$ cat src/rtl/seq_multiplier.sv
// ---------------------------------------------------------------------------
// seq_multiplier
//
// Parametrised sequential shift-add multiplier. Each clock adds one partial
// product into a 2*WIDTH-bit accumulator, so the adder width stays at
// 2*WIDTH no matter how many iterations are needed. Signed operands are
// converted to magnitudes at capture time and the sign is reapplied in a
// single fix-up cycle at the end.
//
// Parameters:
//   WIDTH        operand width in bits (2..32); the product is 2*WIDTH bits
//
// Ports:
//   clk          rising-edge clock
//   rst          synchronous, active-high reset
//   start        request a multiply; only looked at while busy=0
//   signed_mode  1 = two's-complement operands/product, 0 = unsigned
//   a            multiplicand, captured with start
//   b            multiplier, captured with start
//   busy         high from the capture edge until the result edge
//   done         one-cycle pulse when result is updated
//   result       product, held stable until the next done
// ---------------------------------------------------------------------------
module seq_multiplier #(
  parameter int WIDTH = 4
) (
  input  logic                 clk,
  input  logic                 rst,
  input  logic                 start,
  input  logic                 signed_mode,
  input  logic [WIDTH-1:0]     a,
  input  logic [WIDTH-1:0]     b,
  output logic                 busy,
  output logic                 done,
  output logic [2*WIDTH-1:0]   result
);

  // Counter must be able to hold WIDTH-1 (the last iteration index).
  localparam int CW = $clog2(WIDTH + 1);

  localparam logic [1:0] IDLE = 2'd0;
  localparam logic [1:0] RUN  = 2'd1;
  localparam logic [1:0] FIX  = 2'd2;

  localparam logic [CW-1:0]      LAST    = CW'(WIDTH - 1);
  localparam logic [CW-1:0]      ONE_C   = CW'(1);
  localparam logic [WIDTH-1:0]   ONE_W   = WIDTH'(1);
  localparam logic [2*WIDTH-1:0] ONE_P   = (2*WIDTH)'(1);

  logic [1:0]         state;
  logic [2*WIDTH-1:0] mcand;
  logic [2*WIDTH-1:0] acc;
  logic [WIDTH-1:0]   mplier;
  logic [CW-1:0]      cnt;
  logic               neg;

  logic [WIDTH-1:0]   amag;
  logic [WIDTH-1:0]   bmag;
  logic               neg_next;

  // Operand magnitudes for the capture edge. The most negative value maps
  // to 2^(WIDTH-1), which is still representable as an unsigned magnitude.
  always_comb begin
    amag     = a;
    bmag     = b;
    neg_next = 1'b0;
    if (signed_mode) begin
      if (a[WIDTH-1]) amag = ~a + ONE_W;
      if (b[WIDTH-1]) bmag = ~b + ONE_W;
      neg_next = a[WIDTH-1] ^ b[WIDTH-1];
    end
  end

  // Control and datapath. done defaults low so it only pulses in the
  // cycle after FIX; result is only written in FIX or by reset.
  always_ff @(posedge clk) begin
    if (rst) begin
      state  <= IDLE;
      busy   <= 1'b0;
      done   <= 1'b0;
      result <= '0;
      mcand  <= '0;
      mplier <= '0;
      acc    <= '0;
      cnt    <= '0;
      neg    <= 1'b0;
    end else begin
      done <= 1'b0;
      case (state)
        IDLE: begin
          if (start && !busy) begin
            mcand  <= {{WIDTH{1'b0}}, amag};
            mplier <= bmag;
            acc    <= '0;
            cnt    <= '0;
            neg    <= neg_next;
            busy   <= 1'b1;
            state  <= RUN;
          end
        end
        RUN: begin
          if (mplier[0]) acc <= acc + mcand;
          mcand  <= mcand << 1;
          mplier <= mplier >> 1;
          cnt    <= cnt + ONE_C;
          if (cnt == LAST) state <= FIX;
        end
        FIX: begin
          result <= neg ? (~acc + ONE_P) : acc;
          done   <= 1'b1;
          busy   <= 1'b0;
          state  <= IDLE;
        end
        default: begin
          busy  <= 1'b0;
          state <= IDLE;
        end
      endcase
    end
  end

endmodule

$ cat config.mk
export PLATFORM = ihp-sg13g2
export DESIGN_NAME = seq_multiplier
export DESIGN_NICKNAME = d
export VERILOG_FILES = /design/src/rtl/seq_multiplier.sv
export SDC_FILE = /design/constraint.sdc
export NUM_CORES = 1
export LEC_CHECK = 0
export BUFFER_PORTS_ARGS = -buffer_cell sg13g2_buf_1
export CAP_MARGIN = 20
export CORE_MARGIN = 18
export CORE_UTILIZATION = 45
export DETAILED_ROUTE_END_ITERATION = 16
export PLACE_DENSITY = 0.68
export SYNTH_ARGS = -nofsm -noshare
export SYNTH_HDL_FRONTEND = slang
export SYNTH_SLANG_ARGS = --single-unit
$ cat constraint.sdc
create_clock -name clk -period 1.3 [get_ports clk]
set_input_delay 0.39 -clock clk [delete_from_list [all_inputs] [get_ports clk]]
set_output_delay 0.39 -clock clk [all_outputs]
set_load 0.005 [all_outputs]
==> qor.txt, run 1 <==
Max Freq: 760 MHz
Initial Utilization: 46.4%
initial antenna violation count: 0
min Tclk post-route: 1.32 ns
largest net degree at the start of global routing: 9
Ports: 22
clk root buf: buf_4
commonest non-fill, non-tap cell in the layout: buf_1
Final Cycle Share: 101%
nets: 366
Required @ worst endpoint: 1.41 ns
first-pass GRT wire length: 11.5 mm
Clock H-tree levels: 3
Core Box Area: 8400 sq um
routability-driven placement congestion ratio: 0.492
PnR worst setup slack: -0.0151 ns
Global Route Usage Sum: 6.20%
row cnt: 24
P_leak: 247 nW
Finished Cell Area: 4640 sq um
proportion of layout cells with a drive suffix above 1: 6.74%
Max Cap Viol: 0
critical setup path kind: flip-flop to flip-flop
final wirelength: 6.86 mm
clock skew: 0.00472 ns
unrepaired setup endpoints after global routing: yes
CP cell instances: buf_8, a22oi_1, buf_1, nor3_2, a221oi_1, buf_2, o21ai_1, xor2_1, nor4_2, nand2b_1
vias in the first global route: 1,988
CTS tree: done
WP data arrival: 1.43 ns
CP delay by family, top: buffers and inverters
Crit-path slowest cell: dfrbpq_2
most frequent cells in the layout: 49 x buf_1, 36 x nor2_1, 36 x tiehi
FF/Latch Area: 1770 sq um
Residual DRC: 0
Tapcells: 0
register bit total from synthesis: 36
Total Die Area: 16,700 sq um
fin. max-slew vios: 0
failing checks: setup timing
grt total ovfl: 0
vias after detailed routing: 1,983
Critical Path Fanout Max: 4
largest stage delay on the critical path: 0.20 ns
status: complete, but fails checks
HPWL Detailed: 5.25 mm
Worst setup SP type: flip-flop
drt pass-1 iters: 4
slew of the pin with the lowest slew margin: 0.289 ns
post-synth cell types: 29
dominant cell type by area after synthesis: dfrbpq_1
I/O Buffers: 21
P&R area growth vs syn: 19.0%
Worst Setup End Kind: flip-flop
Fillers: 500
Avg Vias per Cell: 5.57
TritonCTS Buffers: 9
die height: 129 um
endpoints failing setup: 2
Worst-Skew Late Latency: 0.23 ns
ANT nets after route: 0
final hold viol count: 0
Area contributors post-synth: dfrbpq_1 45%, nor2_1 6.7%, a21oi_1 6.5%
syn avg cell area: 14.8 sq um
clock buffer depth: 2
Ys Warns: 1
cells after synthesis: 263
Final TNS setup: -0.0168 ns
Die Wd: 129 um
DR WL/cell: 19.3 um
IR drop worst, VDD: 5.06 mV
Clk pin slew, worst setup/hold paths: 0.04 ns
Placed Area: 4380 sq um
Pwr Density: 489 nW/um^2
Num Clock Sinks: 36
antenna cells: 0
post-synth top area share: 45.2%
hold buffer count at CTS: 0
max-fanout violation count: 0
CP Buf/Inv Count: 3
number of DRC markers in iteration 0: 149
post-synthesis sequential area ratio: 45.2%
min-delay worst type: flip-flop to flip-flop
Slew headroom: 88.5%
Mapped Area: 3900 sq um
multi-input logic area: 1920 sq um
==> what timing repair did <==
action / CTS / global route
resized for setup: 2 / 7
pin swaps: 2 / 7
setup buffers: 0 / 7
setup endpoints to repair: 2 / 7
cloned: 0 / 0
==> report_power, final <==
| group | internal (mW) | total [mW] | switching (mW) |
|---|---|---|---|
| Sequential | 1.54 | 1.55 | 0.0188 |
| Combinational | 0.0716 | 0.190 | 0.119 |
| Clock | 0.262 | 0.525 | 0.263 |
| Total | 1.87 | 2.27 | 0.400 |
==> sequential cells by signal (all words and copies together), names as in the netlist <==
| name | flops |
|---|---|
| busy | 1 |
| state | 2 |
| acc | 8 |
| mcand | 8 |
| done | 1 |
| result | 8 |
| neg | 1 |
| cnt | 3 |
| mplier | 4 |
==> cells by family (layout without fill, tap and decap cells) <==
family | count (synthesis) | after routing | share of synthesized area, %
flip-flops | 36 | 36 | 45.2
multiplexers | 2 | 2 | 0.931
XOR/XNOR | 18 | 18 | 6.70
AND/OR/NAND/NOR | 110 | 110 | 23.6
other | 1 | 36 | 0.186
AO/OA/AOI/OAI | 69 | 69 | 17.5
buffers and inverters | 27 | 85 | 5.82
==> tightest hold or removal path, cell delays in order, from the launching register on <==
cell and delay, ns:
dfrbpq_1 0.18, nand2_1 0.03, a21oi_1 0.05
==> area by class of cell <==
cell class                 instances  area share (%)
sequential                        36            38.1
tie                               36            5.63
clock buffer                       9            2.81
clock inverter                     4           0.469
inverter                          15            1.76
timing repair buffer              57            9.85
multi-input combinational        199            41.4
==> cell usage after synthesis <==
library cell and instances:
a21o_1 4, a21oi_1 28, a221oi_1 3, a22oi_1 15, and2_1 2, buf_1 8, buf_16 1, buf_2 2
buf_8 1, dfrbpq_1 36, inv_1 15, mux2_1 2, nand2_1 26, nand2_2 1, nand2b_1 3, nand3_1 7
nand3b_1 2, nand4_1 2, nor2_1 36, nor2b_1 3, nor3_1 16, nor4_1 3, nor4_2 1, o21ai_1 19
or2_1 7, or3_1 1, tiehi 1, xnor2_1 14, xor2_1 4
==> per-layer routing <==
layer,vias up,global-route usage [%],routed length [um],part of all wire [%]
Metal3,41,9.34,2810,41
Metal2,857,16.2,3850,56
Metal1,1085,-,-,-
Metal5,-,0,0,0
Metal4,0,0.144,202,2.9
==> path summary, 6_finish.rpt <==
| check | end | cells past startpoint | startpoint | slack [ns] |
|---|---|---|---|---|
| max reg2reg | acc[6] | 10 | acc[1] | -0.02 |
| min | result[6] | 2 | result[6] | 0.29 |
| min reg2reg | result[6] | 2 | result[6] | 0.29 |
| max | acc[6] | 10 | acc[1] | -0.02 |
==> per-stage QoR <==
step                      util, %  hold WS, ns  worst slack [ns]  total power, mW  std cells
after floorplan                 -        0.264            0.0131             1.69        298
after global placement       52.1        0.278            0.0167             1.75        336
after detailed placement     52.1        0.280           -0.0186             1.75        336
after CTS                    54.0        0.291         0.0000410             2.28        349
after global routing         55.2        0.313            -0.166             2.36        356
final                        55.2        0.295           -0.0151             2.27        356
(Power assumes the default switching activity.)
==> run 2, diff against run 1 <==
--- a/config.mk
+++ b/config.mk
@@ -5,12 +5,12 @@
 export SDC_FILE = /design/constraint.sdc
 export NUM_CORES = 1
 export LEC_CHECK = 0
+export ABC_AREA = 1
 export BUFFER_PORTS_ARGS = -buffer_cell sg13g2_buf_1
 export CAP_MARGIN = 20
-export CORE_MARGIN = 18
 export CORE_UTILIZATION = 45
 export DETAILED_ROUTE_END_ITERATION = 16
-export PLACE_DENSITY = 0.68
+export PLACE_DENSITY = 0.66
 export SYNTH_ARGS = -nofsm -noshare
 export SYNTH_HDL_FRONTEND = slang
 export SYNTH_SLANG_ARGS = --single-unit
==> constraint.sdc (replaced) <==
create_clock -name clk -period 1.55 [get_ports clk]
set_input_delay 0.465 -clock clk [delete_from_list [all_inputs] [get_ports clk]]
set_output_delay 0.465 -clock clk [all_outputs]
set_load 0.005 [all_outputs]
==> run 2 against run 1 <==
Against the previous run: the flow now finishes without violations; sequential power shrank 15%; sequential share of layout area grew 4.6 points; power shrank 17%; design area shrank 11%; sequential cell count is the same; via count shrank 20%; combinational power shrank 29%; worst hold slack lost 0.0071 ns; first-iteration DRC count shrank 74%; wire length shrank 21%; cell count shrank 14%; critical path type unchanged.
==> qor.txt, run 2 <==
final wirelength: 5.44 mm (was 6.86 mm)
slew of the pin with the lowest slew margin: 0.197 ns (was 0.289 ns)
P&R area growth vs syn: 17.1% (was 19.0%)
initial antenna violation count: 0 (unchanged)
grt Metal2 use: 12.8% (was 16.2%)
Max Freq: 804 MHz (was 760 MHz)
worst setup path start: acc[1] (unchanged)
Tapcells: 0 (unchanged)
Initial Utilization: 46.2% (was 46.4%)
gr busiest metal: Metal2 (unchanged)
Avg Vias per Cell: 5.17 (was 5.57)
combinational share of power: 7.1% (was 8.4%)
vias after detailed routing: 1,577 (was 1,983)
CTS tree: done (unchanged)
Worst-Skew Late Latency: 0.22 ns (was 0.23 ns)
Metal4 Resource Use GR: 0% (was 0.144%)
nets: 315 (was 366)
Worst Setup End Kind: flip-flop (unchanged)
Total Die Area: 15,300 sq um (was 16,700 sq um)
Final Cycle Share: 80.2% (was 101%)
Max Cap Viol: 0 (unchanged)
unrepaired setup endpoints after global routing: no (was yes)
top_reg_cell synth: dfrbpq_1 (unchanged)
max-fanout violation count: 0 (unchanged)
critical setup path kind: flip-flop to flip-flop (unchanged)
Final TNS setup: 0 ns (was -0.0168 ns)
post-synth top area share: 50.0% (was 45.2%)
Area contributors post-synth: dfrbpq_1 50%, nand2_1 7.4%, a21oi_1 6.7% (was dfrbpq_1 45%, nor2_1 6.7%, a21oi_1 6.5%)
Reg power frac: 69.6% (was 68.5%)
clock share of power: 23.3% (was 23.2%)
commonest cells in the synthesized netlist: 36 x dfrbpq_1, 36 x nand2_1, 26 x a21oi_1, 20 x inv_1, 17 x o21ai_1 (was 36 x dfrbpq_1, 36 x nor2_1, 28 x a21oi_1, 26 x nand2_1, 19 x o21ai_1)
Required @ worst endpoint: 1.64 ns (was 1.41 ns)
Final Util: 54.1% (was 55.2%)
syn avg cell area: 15.3 sq um (was 14.8 sq um)
GR Util Metal3: 8.93% (was 9.34%)
ANT nets after route: 0 (unchanged)
clk root buf: buf_4 (unchanged)
number of DRC markers in iteration 0: 38 (was 149)
largest net degree at the start of global routing: 9 (unchanged)
I/O Buffers: 21 (unchanged)
clock buffer depth: 2 (unchanged)
hold buffer count at CTS: 0 (unchanged)
register bit total from synthesis: 36 (unchanged)
drt pass-1 iters: 4 (unchanged)
HPWL Detailed: 4.35 mm (was 5.25 mm)
pre-CTS setup slack: 0.217 ns (was -0.0186 ns)
post-synth cell types: 24 (was 29)
antenna cells: 0 (unchanged)
# Post-CTS Setup Buffers: 0 (unchanged)
post-synthesis sequential area ratio: 50.0% (was 45.2%)
Switching Share: 17.2% (was 17.6%)
row cnt: 23 (was 24)
P_leak: 228 nW (was 247 nW)
Regs by FF count: acc x8, mcand x8, result x8 (unchanged)
Post-CTS Resized: 0 (was 2)
dominant cell type by area after synthesis: dfrbpq_1 (unchanged)
Global Route Usage Sum: 5.32% (was 6.20%)
die height: 124 um (was 129 um)
vias in the first global route: 1,656 (was 1,988)
PnR worst setup slack: 0.307 ns (was -0.0151 ns)
Worst setup SP type: flip-flop (unchanged)
IR drop worst, VDD: 2.23 mV (was 5.06 mV)
WP data arrival: 1.33 ns (was 1.43 ns)
routability-driven placement congestion ratio: 0.478 (was 0.492)
NetSw: 0.323 mW (was 0.400 mW)
first-pass GRT wire length: 9.36 mm (was 11.5 mm)
DR WL/cell: 17.8 um (was 19.3 um)
grt total ovfl: 0 (unchanged)
clock skew: 0.00504 ns (was 0.00472 ns)
Ports: 22 (unchanged)
Clock H-tree levels: 3 (unchanged)
most frequent cells in the layout: 36 x nand2_1, 36 x dfrbpq_1, 36 x tiehi (was 49 x buf_1, 36 x nor2_1, 36 x tiehi)
cells after synthesis: 230 (was 263)
proportion of layout cells with a drive suffix above 1: 10.2% (was 6.74%)
Mapped Area: 3530 sq um (was 3900 sq um)
Clk pin slew, worst setup/hold paths: 0.04 ns (about the same)
Die Wd: 124 um (was 129 um)
worst r2r src: acc[1] (unchanged)
Num Clock Sinks: 36 (unchanged)
internal power: 1.56 mW (was 1.87 mW)
min Tclk post-route: 1.24 ns (was 1.32 ns)
Core Box Area: 7640 sq um (was 8400 sq um)
Pwr Density: 456 nW/um^2 (was 489 nW/um^2)
min-delay worst type: flip-flop to flip-flop (unchanged)
Residual DRC: 0 (unchanged)
Ys Warns: 1 (unchanged)
status: finished, final reports clean (was complete, but fails checks)
Slew headroom: 92.1% (was 88.5%)
Critical Path Fanout Max: 6 (was 4)
TritonCTS Buffers: 9 (unchanged)
endpoints failing setup: 0 (was 2)
final hold viol count: 0 (unchanged)
hold_sp: cnt[1] (was result[6])
fin. max-slew vios: 0 (unchanged)
[run 2: cell count changes after synthesis, moves of 4 or more]
cell and delta:
xnor2_1 -6, nor2_1 -24, nand2_2 +10, inv_1 +5, or2_1 -7, nor3_1 -12
inv_2 +4, nand2_1 +10, xor2_1 +4, a21oi_2 +4
[run 2: through the flow]
step | cells | power (mW) | instance area (sq um) | hold slack [ns]
after floorplan | 265 | 1.41 | 3780 | 0.262
after global placement | 292 | 1.45 | 3980 | 0.276
after detailed placement | 292 | 1.46 | 3980 | 0.279
after CTS | 305 | 1.90 | 4130 | 0.291
after global routing | 305 | 1.96 | 4130 | 0.310
final | 305 | 1.88 | 4130 | 0.288
[run 2: worst max-delay path, cell delays in order (launching register included)]
cell and delay (ns):
dfrbpq_1 0.23, o21ai_1 0.19, o21ai_1 0.13, a21oi_2 0.10
inv_2 0.04, a21oi_2 0.07, o21ai_1 0.10, a21oi_2 0.08
xor2_1 0.11, a22oi_1 0.06
[run 2: logic make-up after synthesis]
logic type / synth area share (%)
buffers and inverters: 5.25
other: 0.206
flip-flops: 50.0
AO/OA/AOI/OAI: 18.2
AND/OR/NAND/NOR: 19.8
XOR/XNOR: 6.59
[run 2: power groups by stage]
stage | Combinational, mW | Clock, mW | Sequential, mW
after global routing | 0.156 | 0.492 | 1.31
after CTS | 0.134 | 0.454 | 1.31
after detailed placement | 0.133 | 0 | 1.32
after floorplan | 0.0949 | 0 | 1.32
final | 0.134 | 0.438 | 1.31
after global placement | 0.130 | 0 | 1.32
[run 2: layer usage]
metal	vias to the layer above	wire length [um]
Metal5	-	0
Metal4	0	26
Metal3	11	2510
Metal2	659	2900
Metal1	907	-
[run 2: path summary, 6_finish.rpt]
check,slack [ns],end,cells past startpoint
setup / recovery,0.31,result[7],9
hold / removal,0.29,cnt[1],2
setup reg to reg,0.31,result[7],9
hold reg to reg,0.29,cnt[1],2
[run 2: cell type report]
| class | instances | area (sq um) |
|---|---|---|
| multi-input combinational | 163 | 1570 |
| clock buffer | 9 | 131 |
| timing repair buffer | 32 | 232 |
| tie | 36 | 261 |
| fill | 470 | 3510 |
| clock inverter | 4 | 21.8 |
| inverter | 25 | 149 |
| sequential | 36 | 1760 |
==> run 3, diff against run 2 <==
==> constraint.sdc (replaced) <==
create_clock -name clk -period 1.2 [get_ports clk]
set_input_delay 0.36 -clock clk [delete_from_list [all_inputs] [get_ports clk]]
set_output_delay 0.36 -clock clk [all_outputs]
set_load 0.005 [all_outputs]
==> run 3 against run 2 <==
Against the previous run: combinational power increased by 49%; sequential cell count unchanged; maximum frequency increased by 4.6%; non-clock buffer count increased by 23; first-iteration DRC count increased by 130%; power increased by 30%.
==> qor.txt, run 3 (synthesis results as in run 2) <==
fin. max-slew vios: 0 (unchanged)
clk root buf: buf_4 (unchanged)
WP data arrival: 1.29 ns (was 1.33 ns)
Required @ worst endpoint: 1.30 ns (was 1.64 ns)
clock skew: 0.00441 ns (was 0.00504 ns)
P&R area growth vs syn: 23.0% (was 17.1%)
clock share of power: 23.0% (was 23.3%)
combinational share of power: 8.2% (was 7.1%)
Pwr Density: 564 nW/um^2 (was 456 nW/um^2)
FF/Latch Area: 1770 sq um (was 1760 sq um)
DR WL/cell: 17.2 um (was 17.8 um)
die height: 124 um (unchanged)
nets: 338 (was 315)
Avg Vias per Cell: 5.08 (was 5.17)
commonest non-fill, non-tap cell in the layout: buf_1
IR drop worst, VDD: 8.83 mV (was 2.23 mV)
Max Cap Viol: 0 (unchanged)
Tapcells: 0 (unchanged)
antenna cells: 0 (unchanged)
I/O Buffers: 21 (unchanged)
vias in the first global route: 1,691 (was 1,656)
Regs by FF count: acc x8, mcand x8, result x8 (unchanged)
CTS tree: done (unchanged)
Worst Setup End Kind: flip-flop (unchanged)
P_leak: 218 nW (was 228 nW)
Finished Cell Area: 4340 sq um (was 4130 sq um)
Clock H-tree levels: 3 (unchanged)
grt total ovfl: 0 (unchanged)
Slew headroom: 91.4% (was 92.1%)
Cell Count Post-Placement: 300 (was 292)
endpoints failing setup: 0 (unchanged)
Hold Slack: 0.286 ns (was 0.288 ns)
pre-CTS setup slack: -0.0149 ns (was 0.217 ns)
Num Clock Sinks: 36 (unchanged)
largest net degree at the start of global routing: 9 (unchanged)
NetSw: 0.418 mW (was 0.323 mW)
slew of the pin with the lowest slew margin: 0.217 ns (was 0.197 ns)
min-delay worst type: flip-flop to flip-flop (unchanged)
drt pass-1 iters: 4 (unchanged)
Ports: 22 (unchanged)
critical setup path kind: flip-flop to flip-flop (unchanged)
Placed Area: 4070 sq um (was 3980 sq um)
Global Route Usage Sum: 5.41% (was 5.32%)
Switching Share: 17.1% (was 17.2%)
Final Util: 56.8% (was 54.1%)
Max Freq: 841 MHz (was 804 MHz)
TritonCTS Buffers: 9 (unchanged)
status: finished, final reports clean (unchanged)
Worst-Skew Late Latency: 0.22 ns (about the same)
Post-Layout Cell Count: 328 (was 305)
Design Power: 2.45 mW (was 1.88 mW)
final hold viol count: 0 (unchanged)
max-fanout violation count: 0 (unchanged)
Reg power frac: 68.9% (was 69.6%)
PnR worst setup slack: 0.0109 ns (was 0.307 ns)
hold buffer count at CTS: 0 (unchanged)
multi-input logic area: 1570 sq um (about the same)
final wirelength: 5.66 mm (was 5.44 mm)
Die Wd: 124 um (unchanged)
Final TNS setup: 0 ns (unchanged)
min Tclk post-route: 1.19 ns (was 1.24 ns)
Critical Path Fanout Max: 6 (unchanged)
Total Die Area: 15,300 sq um (unchanged)
proportion of layout cells with a drive suffix above 1: 12.2% (was 10.2%)
Initial Utilization: 46.2% (unchanged)
row cnt: 23 (unchanged)
Fillers: 456 (was 470)
internal power: 2.03 mW (was 1.56 mW)
Residual DRC: 0 (unchanged)
Worst setup SP type: flip-flop (unchanged)
unrepaired setup endpoints after global routing: yes (was no)
Final Cycle Share: 99.1% (was 80.2%)
clock buffer depth: 2 (unchanged)
most frequent cells in the layout: 50 x buf_1, 36 x tiehi, 35 x nand2_1 (was 36 x nand2_1, 36 x dfrbpq_1, 36 x tiehi)
initial antenna violation count: 0 (unchanged)
routability-driven placement congestion ratio: 0.485 (was 0.478)
number of DRC markers in iteration 0: 89 (was 38)
vias after detailed routing: 1,666 (was 1,577)
Core Box Area: 7640 sq um (unchanged)
ANT nets after route: 0 (unchanged)
first-pass GRT wire length: 9.30 mm (was 9.36 mm)
Clk pin slew, worst setup/hold paths: 0.04 ns (about the same)
HPWL Detailed: 4.37 mm (was 4.35 mm)
[run 3: cell count changes in the layout (fill, tap and decap cells not counted)]
cell,delta
buf_8,+1
dfrbpq_1,-3
nand2_2,+1
buf_4,+2
buf_1,+18
nand2_1,-1
dfrbpq_2,+3
buf_2,+2
[run 3: layer usage]
| metal | wire length, um | part of all wire, % | GRT usage (%) |
|---|---|---|---|
| Metal5 | 0 | 0 | 0 |
| Metal4 | 73 | 1.3 | 0 |
| Metal3 | 2530 | 45 | 8.65 |
| Metal2 | 3060 | 54 | 13.6 |
[run 3: path summary, 6_finish.rpt]
check | slack, ns | startpoint | cells past startpoint | to
worst max-delay path | 0.01 | acc[1] | 15 | acc[7]
worst min-delay path | 0.29 | cnt[1] | 2 | cnt[1]
worst max register to register | 0.01 | acc[1] | 15 | acc[7]
worst min register to register | 0.29 | cnt[1] | 2 | cnt[1]
[run 3: area by class of cell]
cell class	instances	area share, %
clock buffer	9	3.01
tie	36	6.02
inverter	25	3.43
timing repair buffer	55	9.99
clock inverter	4	0.502
multi-input combinational	163	36.3
sequential	36	40.8
[run 3: worst max-delay path, cell delays in order, from the launching register on]
cell      delay [ns]
dfrbpq_2        0.22
inv_2           0.04
nand2_2         0.06
a21oi_2         0.08
nand2_2         0.06
nand3_1         0.06
nand2_2         0.06
nand2_2         0.04
nand2_2         0.06
nand2_2         0.04
nand2_2         0.06
nand2_2         0.05
nand2_2         0.05
nand2_2         0.03
nand3_1         0.07
a21oi_1         0.08
[run 3: power by group through the flow]
stage	clock network [mW]	registers, mW	logic [mW]
2_1_floorplan	0	1.70	0.123
3_3_place_gp	0	1.70	0.191
3_5_place_dp	0	1.70	0.194
4_1_cts	0.588	1.69	0.195
5_1_grt	0.640	1.69	0.228
6_report	0.563	1.69	0.200
[run 3: what timing repair did]
item	in CTS	in global routing
cloned	0	0
setup buffers	0	15
resized for setup	2	2
pin swaps	0	5
setup endpoints to repair	2	3
